## config.mk

```make
export PLATFORM = asap7
export DESIGN_NAME = serial_pattern_tx
export DESIGN_NICKNAME = d
export VERILOG_FILES = /design/src/rtl/serial_pattern_tx.sv
export SDC_FILE = /design/constraint.sdc
export NUM_CORES = 1
export LEC_CHECK = 0
export BUFFER_PORTS_ARGS = -buffer_cell BUFx2_ASAP7_75t_R
export CAP_MARGIN = 10
export CORE_AREA = 2.5 2.5 10.4 10.6
export CORNER = BC
export DETAILED_ROUTE_END_ITERATION = 8
export DIE_AREA = 0 0 12.9 13.1
export GPL_TIMING_DRIVEN = 0
export PLACE_DENSITY = 0.64
export SLEW_MARGIN = 20
export SYNTH_ARGS = -nofsm -noshare
export SYNTH_HDL_FRONTEND = slang
export SYNTH_SLANG_ARGS = --single-unit
```

## constraint.sdc

```tcl
# times in ps, capacitances in fF
create_clock -name clk -period 200 [get_ports clk]
set_input_delay 40 -clock clk [delete_from_list [all_inputs] [get_ports clk]]
set_output_delay 40 -clock clk [all_outputs]
set_load 0.5 [all_outputs]
```

## src/rtl/serial_pattern_tx.sv

```systemverilog
// Serial pattern transmitter: latches a WIDTH-bit pattern and shifts it out MSB-first on x,
// one bit per enabled tick, with optional back-to-back repeats. Optional feature: PARITY_EN.
module serial_pattern_tx #(
  parameter int WIDTH = 8,
  parameter int CNT_W = 4
) (
  input  logic             clk,
  input  logic             reset,
  input  logic             clk_en,
  input  logic             start,
  input  logic [WIDTH-1:0] pattern,
  input  logic [CNT_W-1:0] repeat_cnt,
  output logic             x,
  output logic             frame,
  output logic             busy,
  output logic             done,
  output logic [1:0]       dbg_state
);

  // Handshake: start is a request taken only on an enabled edge while idle; busy is the
  // acknowledgement, high from acceptance through the last bit; done pulses once at the end.

`ifdef PARITY_EN
  localparam int FRAME_LEN = WIDTH + 1;
`else
  localparam int FRAME_LEN = WIDTH;
`endif
  localparam int BCW = $clog2(WIDTH + 1);

  typedef enum logic [1:0] {
    S_IDLE  = 2'd0,
    S_SHIFT = 2'd1,
    S_DONE  = 2'd2
  } state_t;

  state_t           state_q, state_d;
  // shreg holds the bits still to be sent after the one currently on x
  logic [WIDTH-2:0] shreg_q, shreg_d;
  logic [WIDTH-1:0] pat_q, pat_d;
  logic [CNT_W-1:0] reps_q, reps_d;
  logic [BCW-1:0]   bitcnt_q, bitcnt_d;
  logic             x_q, x_d;
  logic             frame_q, frame_d;
  logic             busy_q, busy_d;
  logic             done_q, done_d;
`ifdef PARITY_EN
  logic             par_q, par_d;
`endif

  logic last_bit;
  assign last_bit = (bitcnt_q == BCW'(FRAME_LEN - 1));

  // State and datapath registers
  always_ff @(posedge clk or negedge reset) begin
    if (!reset) begin
      state_q  <= S_IDLE;
      shreg_q  <= '0;
      pat_q    <= '0;
      reps_q   <= '0;
      bitcnt_q <= '0;
      x_q      <= 1'b0;
      frame_q  <= 1'b0;
      busy_q   <= 1'b0;
      done_q   <= 1'b0;
`ifdef PARITY_EN
      par_q    <= 1'b0;
`endif
    end else begin
      state_q  <= state_d;
      shreg_q  <= shreg_d;
      pat_q    <= pat_d;
      reps_q   <= reps_d;
      bitcnt_q <= bitcnt_d;
      x_q      <= x_d;
      frame_q  <= frame_d;
      busy_q   <= busy_d;
      done_q   <= done_d;
`ifdef PARITY_EN
      par_q    <= par_d;
`endif
    end
  end

  // Next-state logic; DONE always exits on the next clk edge, independent of clk_en
  always_comb begin
    state_d = state_q;
    case (state_q)
      S_IDLE:  if (clk_en && start) state_d = S_SHIFT;
      S_SHIFT: if (clk_en && last_bit && (reps_q == '0)) state_d = S_DONE;
      S_DONE:  state_d = S_IDLE;
      default: state_d = S_IDLE;
    endcase
  end

  // Next datapath values
  always_comb begin
    shreg_d  = shreg_q;
    pat_d    = pat_q;
    reps_d   = reps_q;
    bitcnt_d = bitcnt_q;
    x_d      = x_q;
    frame_d  = frame_q;
    busy_d   = busy_q;
    done_d   = 1'b0;
`ifdef PARITY_EN
    par_d    = par_q;
`endif
    case (state_q)
      S_IDLE: begin
        if (clk_en && start) begin
          shreg_d  = pattern[WIDTH-2:0];
          pat_d    = pattern;
          reps_d   = repeat_cnt;
          bitcnt_d = '0;
          x_d      = pattern[WIDTH-1];
          frame_d  = 1'b1;
          busy_d   = 1'b1;
`ifdef PARITY_EN
          par_d    = ^pattern;
`endif
        end
      end
      S_SHIFT: begin
        if (clk_en) begin
          if (last_bit) begin
            if (reps_q != '0) begin
              // Next frame follows with no gap, from the latched copy
              shreg_d  = pat_q[WIDTH-2:0];
              reps_d   = reps_q - 1'b1;
              bitcnt_d = '0;
              x_d      = pat_q[WIDTH-1];
            end else begin
              x_d      = 1'b0;
              frame_d  = 1'b0;
              busy_d   = 1'b0;
              done_d   = 1'b1;
            end
          end else begin
            bitcnt_d = bitcnt_q + 1'b1;
            shreg_d  = shreg_q << 1;
            x_d      = shreg_q[WIDTH-2];
`ifdef PARITY_EN
            if (bitcnt_q == BCW'(WIDTH - 1)) x_d = par_q;
`endif
          end
        end
      end
      default: ;
    endcase
  end

  // Outputs
  always_comb begin
    x         = x_q;
    frame     = frame_q;
    busy      = busy_q;
    done      = done_q;
    dbg_state = state_q;
  end

endmodule

```

==> key figures, run 1 <==
Power
  • Comb power frac: 51.5%
  • Cell leakage power: 13.6 nW
  • Fraction of power consumed by the clock network: 10.3%
  • Power density over the cells: between 30000 and 40000 nW/um^2
  • Fraction of power spent switching nets: 37.1%
  • Switching power summed over all nets: 0.388 mW
  • Sequential share of power: 38.2%
  • Cell-internal power: approximately 0.66 mW
  • Max VDD drop: roughly 0.0061 V

Cells and area
  • Share of final-layout standard cells stronger than drive strength 1: 26.8%
  • Non-Filler Instances: 286
  • Total of fill cells in the finished design: 371
  • Area of the multi-input gates: 11.0 um^2
  • Storage cell area: 10.6 um^2
  • Ant. Diodes: 0
  • Most frequent cells in the layout: 34 x BUFx2, 28 x DFFASRHQNx1, 28 x TIEHIx1, 27 x AO21x1, 21 x INVx1
  • Post-synthesis to final-layout area growth: 21.2%
  • Post-layout nets: about 250
  • Leading cell type in the layout, fill and taps excluded: BUFx2

Detailed routing
  • Vias after detailed routing: roughly 1800
  • Wire length the detailed router placed on M2: 211 um
  • Detailed-routed wire length on M4: 44 um
  • Detailed Route Iter0 Violations: 45
  • Number of iterations in the first detailed-routing pass: 3
  • Average wire length per cell after detail routing: 1.82 um
  • Final wirelength: around 520 um
  • Count of unresolved DRC violations after routing: 0
  • Post-DR vias/cell: 6.28
  • Routed wl M3: 243 um
  • Post-route antenna net violation count: 0

Timing
  • Measured slew at the worst slew-check pin: between 90 and 100 ps
  • Max Clock Skew: 3.77 ps
  • Total setup violations reported at the end of the flow: 0
  • Clock period minus final worst setup slack: 197 ps
  • Slew margin rel.: a little over two thirds
  • Period utilization: a little over nine tenths
  • Worst hold slack across all endpoints: around 11 ps
  • Final Hold Violating Endpoints: 0
  • Final slew viol count: 0
  • Max Clock Freq: roughly 5000 MHz
  • Min setup slack post-route: 3.40 ps
  • RSZ-0062 raised after global routing: true

Placement
  • Cell count after placement: 280
  • Routability congestion estimate: 0.538
  • PortBufs: 21
  • Place WS: 5.74 ps
  • Placed wire-length estimate: 369 um

Global routing
  • Via count of the first global-routing pass: 1620
  • Largest net degree at the start of global routing: 29
  • Overall routing resource usage: 3.71%
  • Global-route wire length before repair: 820 um
  • Total congestion overflow after global routing: 0

Hold path
  • Type of the most critical hold path: input port to async pin

Synthesis
  • Number of instances in the synthesized netlist: roughly 170
  • Register bit total from synthesis: 28
  • Part of the Yosys area used for sequential elements: 44.2%
  • Yosys warning total: 1
  • Avg Synthesized Cell Area: 0.138 um^2
  • Synth unique cells: 28
  • Total standard cell area after synthesis: around 24 um^2

Floorplan
  • X dimension of the die: between 10 and 15 um
  • Vert. Die Dim: 13.1 um
  • Starting Density: 39.2%
  • Io pins: 22
  • Number of rows created at floorplan: 29
  • Full die area: 169 um^2
  • Core Box Area: ~61 um^2

Outcome
  • Run status: completed

Worst setup path
  • R2R Setup Slk: 3 ps
  • WS Path Type: flip-flop to flip-flop
  • Largest fanout on the critical path: 10
  • Critical path required time: 226 ps
  • Data arrival at the endpoint of the critical path: 223 ps
  • Startpoint type of the worst setup path: flip-flop
  • Crit end category: flip-flop

CTS
  • Clock Path Buffers: 2
  • Clock input transition at the sequential cells of the worst setup and hold paths: 34 ps
  • Clock sink total: 28
  • Number of H-tree branching levels: 1
  • Clock tree from TritonCTS: built
  • Num CTS Buffers: 3
  • Worst skew pair latency: 39 ps
  • Clk Tree Root Cell: BUFx2

Flow run
  • Number of max-cap violations: 0
==> registers in the layout, summed over array words and instances, names as in the netlist <==
signal     cells
shreg_q        7
x              1
pat_q          8
busy           1
bitcnt_q       4
done           1
reps_q         4
dbg_state      2
==> worst paths after layout <==
kind	start	endpoint	depth (start not counted)
worst max-delay path	bitcnt_q[0]	bitcnt_q[3]	6
worst max register to register	bitcnt_q[0]	bitcnt_q[3]	6
min in group clk	pattern[1]	pat_q[1]	2
worst min register to register	shreg_q[4]	shreg_q[4]	1
worst min-delay path	reset	shreg_q[4]	1
max in group asynchronous	reset	pat_q[7]	1
==> critical path, cell delays in order (launching register included) <==
cell,delay (ps)
DFFASRHQNx1,47
BUFx6f,17
OR3x1,23
OR5x1,37
NAND2x1,17
BUFx6f,19
OA21x2,19
==> cells by family (layout without fill, tap and decap cells) <==
family	Yosys count	in the layout	share of synthesized area [%]
other	1	28	0.182
AND/OR/NAND/NOR	47	47	18.9
AO/OA/AOI/OAI	59	59	26.9
flip-flops	28	28	44.2
buffers and inverters	39	66	9.83
==> through the flow <==
step	utilization (%)	TNS (ps)	area, um^2	total power [mW]
finish	47.5	0	29.1	1.04
global route	47.5	-0.552	29.1	1.09
CTS	47.1	0	28.9	1.04
detailed placement	46.4	0	28.4	0.936
global placement	46.4	0	28.4	0.933
floorplan	-	0	25.2	0.860
==> area by class of cell <==
class                   instances  share of cell area (%)
multi-input cells             106                    37.8
flip-flops and latches         28                    36.4
repair buffers                 23                    5.86
well taps                      58                    5.81
plain buffers                  17                    5.21
tie cells                      28                    4.20
inverters                      22                    3.35
clock buffers                   4                    1.35
==> metal layers <==
layer | vias up | part of all wire (%) | track usage [%]
M1 | 688 | - | -
M2 | 1015 | 40 | 8.78
M3 | 77 | 47 | 6.97
M4 | 17 | 8.4 | 1.23
M5 | 0 | 4.0 | 1.05
M6 | 0 | 0 | 0
M7 | - | 0 | 0
==> synthesized netlist by cell type (all sizes together) <==
library cell  count  share of area, %
AND2              3               1.1
AND3              5               1.8
AND4              6               2.5
AND5              1              0.49
AO21             27               9.8
AO22              4               2.2
AOI21             4               1.9
AOI22             7               4.2
BUF              17               5.8
DFFASRHQN        28                44
INV              22               4.1
NAND2             4               1.5
NAND3             2               1.3
NOR2              9               3.3
NOR3              1              0.67
OA21              3               1.3
OA211             9               4.4
OA31              1              0.91
OAI21             2              0.97
OAI22             2               1.2
OR3              12               4.4
OR4               2              0.85
OR5               2              0.97
TIEHI             1              0.18
==> power by group through the flow <==
stage	clock network [mW]	registers, mW	logic (mW)
final	0.107	0.399	0.538
after floorplan	0	0.398	0.462
after detailed placement	0	0.405	0.530
after global routing	0.116	0.404	0.567
after CTS	0.110	0.399	0.533
after global placement	0	0.405	0.528
==> what timing repair did <==
item	in CTS	in global routing
pin swaps	0	2
setup buffers	0	1
gates resized for setup	1	6
endpoints found under the setup margin	1	11
cloned	0	1
hold buffers	0	0
hold endpoints to repair	0	0
(Power assumes the default switching activity.)
==> run 2, diff against run 1 <==
--- a/config.mk
+++ b/config.mk
@@ -5,12 +5,13 @@
 export SDC_FILE = /design/constraint.sdc
 export NUM_CORES = 1
 export LEC_CHECK = 0
+export ABC_AREA = 1
 export BUFFER_PORTS_ARGS = -buffer_cell BUFx2_ASAP7_75t_R
 export CAP_MARGIN = 10
-export CORE_AREA = 2.5 2.5 10.4 10.6
+export CORE_AREA = 2.5 2.5 10.7 10.9
 export CORNER = BC
 export DETAILED_ROUTE_END_ITERATION = 8
-export DIE_AREA = 0 0 12.9 13.1
+export DIE_AREA = 0 0 13.2 13.4
 export GPL_TIMING_DRIVEN = 0
 export PLACE_DENSITY = 0.64
 export SLEW_MARGIN = 20
==> run 2 against run 1 <==
Effect of this change: non-clock buffer count fell by 11; sequential power rose by 1%; wire length fell by 12%; largest cell class unchanged; largest power group unchanged.
==> key figures, run 2 <==
Worst setup path
  • Maximum single-stage delay on the critical path: 61 ps
  • Critical path required time: approximately 220 ps
  • Crit path depth: 6
  • Startpoint of the worst register-to-register path: bitcnt_q[0]
  • Startpoint type of the worst setup path: flip-flop
  • Critical-path cell with the highest stage delay: DFFASRHQNx1
  • Largest fanout on the critical path: 10
  • Kind of cell with the highest combined delay on the critical path: simple AND/OR/NAND/NOR gates
  • Origin of the worst setup path: bitcnt_q[0]
  • Series of cell instances along the critical path: NOR2x2 > NAND2x2 > INVx3 > NAND3x2 > NAND2x2 > OAI21x1
  • Total buffers and inverters traversed by the critical path: 1
  • Number of cells on the worst reg-to-reg path: 6
  • R2R Setup Slk: 9 ps
  • Crit end category: flip-flop
  • Worst setup path end: shreg_q[1]
  • Crit path top cell by count: NAND2x2
  • Data arrival at the endpoint of the critical path: 215 ps
  • WS Path Type: flip-flop to flip-flop
  • Worst r2r dst: shreg_q[1]

Detailed routing
  • Count of unresolved DRC violations after routing: 0
  • Post-route antenna net violation count: 0
  • Routed wl M3: 210 um
  • Average wire length per cell after detail routing: 1.57 um
  • Vias after detailed routing: 1602
  • Final wirelength: 457 um
  • Detailed-routed wire length on M4: 30 um
  • Wire length the detailed router placed on M2: 206 um
  • Post-DR vias/cell: 5.49
  • Number of iterations in the first detailed-routing pass: 2
  • Detailed Route Iter0 Violations: 32

Global routing
  • Largest net degree at the start of global routing: 29
  • Via count of the first global-routing pass: 1508
  • Total congestion overflow after global routing: 0
  • M3 layer usage reported by global route: around 6%
  • GR Util M2: 7.54%
  • Busiest layer in global routing: M2
  • Overall routing resource usage: 3.14%
  • Global-route wire length before repair: 730 um
  • M4 track utilization from global routing: 1.02%

Floorplan
  • X dimension of the die: 13.2 um
  • Vert. Die Dim: 13.4 um
  • Io pins: 22
  • Core Box Area: around 66 um^2
  • Full die area: 177 um^2
  • Number of rows created at floorplan: 30
  • Starting Density: 39.1%

Hold path
  • Type of the most critical hold path: input port to async pin

Power
  • Switching power summed over all nets: 0.417 mW
  • Max VDD drop: between 0.005 and 0.006 V
  • Fraction of power consumed by the clock network: between 8 and 9%
  • Power density over the cells: around 33000 nW/um^2
  • Comb power frac: 51.5%
  • Sequential share of power: 40.3%
  • Fraction of power spent switching nets: roughly two fifths
  • Total Power: 0.999 mW
  • Cell-internal power: 0.582 mW
  • Cell leakage power: 15.3 nW

CTS
  • Count of hold-fix buffers inserted at cts: 0
  • Clock Path Buffers: 2
  • Clock input transition at the sequential cells of the worst setup and hold paths: 33 ps
  • Clk Tree Root Cell: BUFx2
  • Num CTS Buffers: 3
  • Post-CTS setup buffer count: 0
  • Clock sink total: 28
  • Worst skew pair latency: about 38 ps
  • Post-cts repair resize count: 0
  • Clock tree from TritonCTS: built
  • Number of H-tree branching levels: 1

Timing
  • Max Clock Freq: 5250 MHz
  • Period utilization: between 90% and 100%
  • Final setup TNS: 0 ps
  • Final Hold Violating Endpoints: 0
  • Clock period minus final worst setup slack: 191 ps
  • Min setup slack post-route: roughly 9.4 ps
  • Final slew viol count: 0
  • RSZ-0062 raised after global routing: false
  • Max Clock Skew: 3.62 ps
  • Total setup violations reported at the end of the flow: 0
  • Slew margin rel.: 70.4%
  • Measured slew at the worst slew-check pin: around 95 ps

Synthesis
  • Part of the Yosys area used for sequential elements: 41.2%
  • Register bit total from synthesis: 28
  • Number of instances in the synthesized netlist: 181
  • Total standard cell area after synthesis: roughly 26 um^2
  • Yosys warning total: 1
  • Post-synth top cells: 28 x DFFASRHQNx1, 27 x OAI21x1, 21 x INVx1, 20 x NAND2x1, 17 x AOI21x1
  • Largest cells by area after synthesis: DFFASRHQNx1 41%, OAI21x1 12%, AOI21x1 7.7%, NAND2x1 6.8%, NOR2x1 5.4%
  • Synth unique cells: 27
  • Avg Synthesized Cell Area: 0.142 um^2
  • Area leader, netlist: DFFASRHQNx1
  • Commonest register cell after synthesis: DFFASRHQNx1
  • Fraction of synthesized cell area taken by the top area cell type: 41.2%
  • Count leader, synth: DFFASRHQNx1
  • Fraction of registers with async set or reset after synthesis: 100%

Cells and area
  • Top flop regs: pat_q (8), shreg_q (7)
  • Share of final-layout standard cells stronger than drive strength 1: 26.7%
  • Most frequent cells in the layout: 28 x DFFASRHQNx1, 28 x TIEHIx1, 27 x OAI21x1, 25 x BUFx2, 21 x INVx1
  • Total of fill cells in the finished design: 371
  • Ant. Diodes: 0
  • Post-layout nets: 250
  • Largest register by flop count: pat_q
  • Post-synthesis to final-layout area growth: 18.1%
  • Largest register FFs: 8

Placement
  • PortBufs: 21
  • Place WS: 13.2 ps
  • Placed wire-length estimate: 347 um
  • Routability congestion estimate: between 0.5 and 0.6

Flow run
  • Number of max-cap violations: 0

Outcome
  • Run status: completed
==> run 2: cell type report <==
class	count	area [um^2]	area share [%]
timing repair buffer	21	1.53	5.02
buffer	8	1.06	3.49
tap	60	1.75	5.74
tie	28	1.22	4.02
sequential	28	10.6	34.8
multi-input combinational	118	12.8	42.0
inverter	26	1.28	4.21
clock buffer	3	0.219	0.718
==> run 2: worst register-to-register path: stages, from the launching register on <==
cell	delay, ps
DFFASRHQNx1	61
NOR2x2	20
NAND2x2	16
INVx3	17
NAND3x2	21
NAND2x2	24
OAI21x1	19
==> run 2: cell families after synthesis <==
| group | Yosys count | share of synthesized area, % |
|---|---|---|
| xor+xnor | 3 | 1.87 |
| simple gates | 53 | 20.9 |
| buf+inv | 34 | 9.10 |
| flops | 28 | 41.2 |
| compound gates | 62 | 26.9 |
| other cells | 1 | 0.170 |
==> run 2: power by group through the flow <==
stage               Clock (mW)  Sequential, mW  Combinational (mW)
finish                  0.0823           0.403               0.514
global route            0.0908           0.409               0.539
CTS                     0.0854           0.404               0.519
detailed placement           0           0.411               0.518
global placement             0           0.410               0.514
floorplan                    0           0.404               0.461
==> run 2: routing by layer <==
| metal | part of all wire (%) | vias to the layer above |
|---|---|---|
| M5 | 2.2 | 0 |
| M3 | 46 | 54 |
| M4 | 6.6 | 8 |
| M2 | 45 | 892 |
| M6 | 0 | 0 |
| M1 | - | 648 |
| M7 | 0 | - |
==> run 2: worst min path at each step <==
stage | slack (ps) | end | cells past startpoint | start
after detailed placement | 37 | bitcnt_q[3] | 1 | bitcnt_q[3]
after CTS | 11 | reps_q[1] | 1 | reset
final | 9 | reps_q[1] | 1 | reset
after global placement | 37 | bitcnt_q[3] | 1 | bitcnt_q[3]
after global routing | 8 | reps_q[1] | 1 | reset
after floorplan | 23 | bitcnt_q[0] | 0 | reset
==> run 2: stage by stage <==
step,hold WS [ps],instances,area [um^2],utilization [%]
final,8.94,292,30.5,46.1
after global routing,8.37,292,30.5,46.1
after CTS,11.2,292,30.5,46.1
after detailed placement,37.5,289,30.3,45.8
after global placement,37.2,289,30.3,45.8
after floorplan,23.1,208,27.0,-
==> run 3, diff against run 2 <==
==> constraint.sdc (replaced) <==
# times in ps, capacitances in fF
create_clock -name clk -period 200 [get_ports clk]
set_input_delay 40 -clock clk [delete_from_list [all_inputs] [get_ports clk]]
set_output_delay 40 -clock clk [all_outputs]
set_load 10 [all_outputs]
==> run 3 against run 2 <==
Effect of this change: clock power hardly changed; final cell count stayed put; wire length stayed put; via count is 0.12% lower; sequential share of layout area hardly changed; non-clock buffer count stayed put; critical path type unchanged; highest routed layer unchanged.
==> key figures, run 3 (synthesized netlist as in run 2, its figures left out) <==
Outcome
  • Run status: completed

CTS
  • Num CTS Buffers: 3
  • Count of hold-fix buffers inserted at cts: 0
  • Clock input transition at the sequential cells of the worst setup and hold paths: 33 ps
  • Clock Path Buffers: 2
  • Number of H-tree branching levels: 1
  • Worst skew pair latency: between 30 and 40 ps
  • Clock tree from TritonCTS: built
  • Clock sink total: 28
  • Clk Tree Root Cell: BUFx2

Detailed routing
  • Count of unresolved DRC violations after routing: 0
  • Vias after detailed routing: 1600
  • Detailed-routed wire length on M4: 30 um
  • Wire length the detailed router placed on M2: between 200 and 250 um
  • Routed wl M3: 210 um
  • Final wirelength: 457 um
  • Post-DR vias/cell: around 5.5
  • Topmost layer with routed signal wires: M5
  • Average wire length per cell after detail routing: 1.57 um
  • Post-route antenna net violation count: 0
  • Detailed Route Iter0 Violations: 32
  • Number of iterations in the first detailed-routing pass: 2

Floorplan
  • Io pins: 22
  • Number of rows created at floorplan: 30
  • Vert. Die Dim: 13.4 um
  • Starting Density: a little under 40%
  • Full die area: 177 um^2
  • Core Box Area: 66.0 um^2
  • X dimension of the die: between 10 and 15 um

Cells and area
  • Most frequent cells in the layout: 28 x DFFASRHQNx1, 28 x TIEHIx1, 27 x OAI21x1, 24 x BUFx2
  • Non-Filler Instances: 292
  • Ant. Diodes: 0
  • Post-synthesis to final-layout area growth: 18.3%
  • Largest register FFs: 8
  • Share of final-layout standard cells stronger than drive strength 1: 27.2%
  • Fin area: roughly 30 um^2
  • Largest register by flop count: pat_q
  • Post-layout nets: 250
  • Top flop regs: pat_q (8), shreg_q (7)

Flow run
  • Number of max-cap violations: 0

Worst setup path
  • Critical path required time: 225 ps
  • Data arrival at the endpoint of the critical path: 215 ps
  • Number of cells on the worst reg-to-reg path: 6
  • WS Path Type: flip-flop to flip-flop
  • Crit path top cell by count: NAND2x2
  • Worst r2r dst: shreg_q[1]
  • Total buffers and inverters traversed by the critical path: 1
  • Worst setup path end: shreg_q[1]
  • Kind of cell with the highest combined delay on the critical path: simple AND/OR/NAND/NOR gates
  • Origin of the worst setup path: bitcnt_q[0]
  • Critical-path cell with the highest stage delay: DFFASRHQNx1
  • Maximum single-stage delay on the critical path: roughly 60 ps
  • Startpoint of the worst register-to-register path: bitcnt_q[0]
  • R2R Setup Slk: around 9.4 ps
  • Series of cell instances along the critical path: NOR2x2 > NAND2x2 > INVx3 > NAND3x2 > NAND2x2 > OAI21x1
  • Crit end category: flip-flop
  • Largest fanout on the critical path: 10
  • Crit path depth: 6
  • Startpoint type of the worst setup path: flip-flop

Hold path
  • Type of the most critical hold path: input port to async pin

Timing
  • Clock period minus final worst setup slack: between 150 and 200 ps
  • Slew margin rel.: slightly above 70%
  • Final setup TNS: 0 ps
  • Max Clock Freq: 5250 MHz
  • Total setup violations reported at the end of the flow: 0
  • Max Clock Skew: between 3 and 4 ps
  • Period utilization: 95.3%
  • RSZ-0062 raised after global routing: false
  • Worst hold slack across all endpoints: 8.94 ps
  • Final Hold Violating Endpoints: 0
  • Measured slew at the worst slew-check pin: 94.7 ps
  • Final slew viol count: 0

Placement
  • Placement-stage cell area: 30.3 um^2
  • Placed wire-length estimate: around 350 um
  • Routability congestion estimate: 0.514
  • PortBufs: 21
  • Cell count after placement: about 290

Global routing
  • Largest net degree at the start of global routing: 29
  • Overall routing resource usage: ~3.1%
  • Total congestion overflow after global routing: 0
  • Via count of the first global-routing pass: 1508
  • Global-route wire length before repair: 730 um

Power
  • Power density over the cells: 34200 nW/um^2
  • Max VDD drop: 0.00571 V
  • Cell leakage power: 15.4 nW
run 3: how the worst min path moves through the flow:
| stage | from | to | cells past startpoint |
|---|---|---|---|
| after floorplan | reset | bitcnt_q[0] | 0 |
| after global placement | bitcnt_q[3] | bitcnt_q[3] | 1 |
| after detailed placement | bitcnt_q[3] | bitcnt_q[3] | 1 |
| after CTS | reset | reps_q[1] | 1 |
| after global routing | reset | reps_q[1] | 1 |
| final | reset | reps_q[1] | 1 |
run 3: routing by layer:
metal | vias up | GRT usage, %
M7 | - | 0
M6 | 0 | 0
M5 | 0 | 0.685
M4 | 8 | 1.02
M3 | 52 | 5.94
M2 | 892 | 7.54
M1 | 648 | -
run 3: what timing repair did:
item / 4_1_cts / 5_1_grt
setup buffers: 0 / 0
endpoints found under the setup margin: 0 / 1
resized for setup: 0 / 2
run 3: cell type report:
type                    count  area, um^2
fillers                   371        35.5
well taps                  60        1.75
inverters                  26        1.30
clock buffers               3       0.219
plain buffers               8        1.06
multi-input cells         118        12.8
tie cells                  28        1.22
repair buffers             21        1.55
flip-flops and latches     28        10.6
run 3: metrics by stage:
step | worst slack, ps | power, mW | utilization [%]
floorplan | 2.12 | 0.908 | -
global placement | 15.4 | 0.967 | 45.8
detailed placement | 13.2 | 0.971 | 45.8
CTS | 1.70 | 1.05 | 46.1
global route | 0.257 | 1.08 | 46.2
finish | 9.37 | 1.04 | 46.2
run 3: where the power goes:
part | internal, mW | switching, mW | total, mW | leakage (nW)
logic | 0.241 | 0.317 | 0.558 | 12.1
clock network | 0.0207 | 0.0616 | 0.0823 | 0.130
registers | 0.322 | 0.0810 | 0.403 | 3.17
total | 0.583 | 0.459 | 1.04 | 15.4
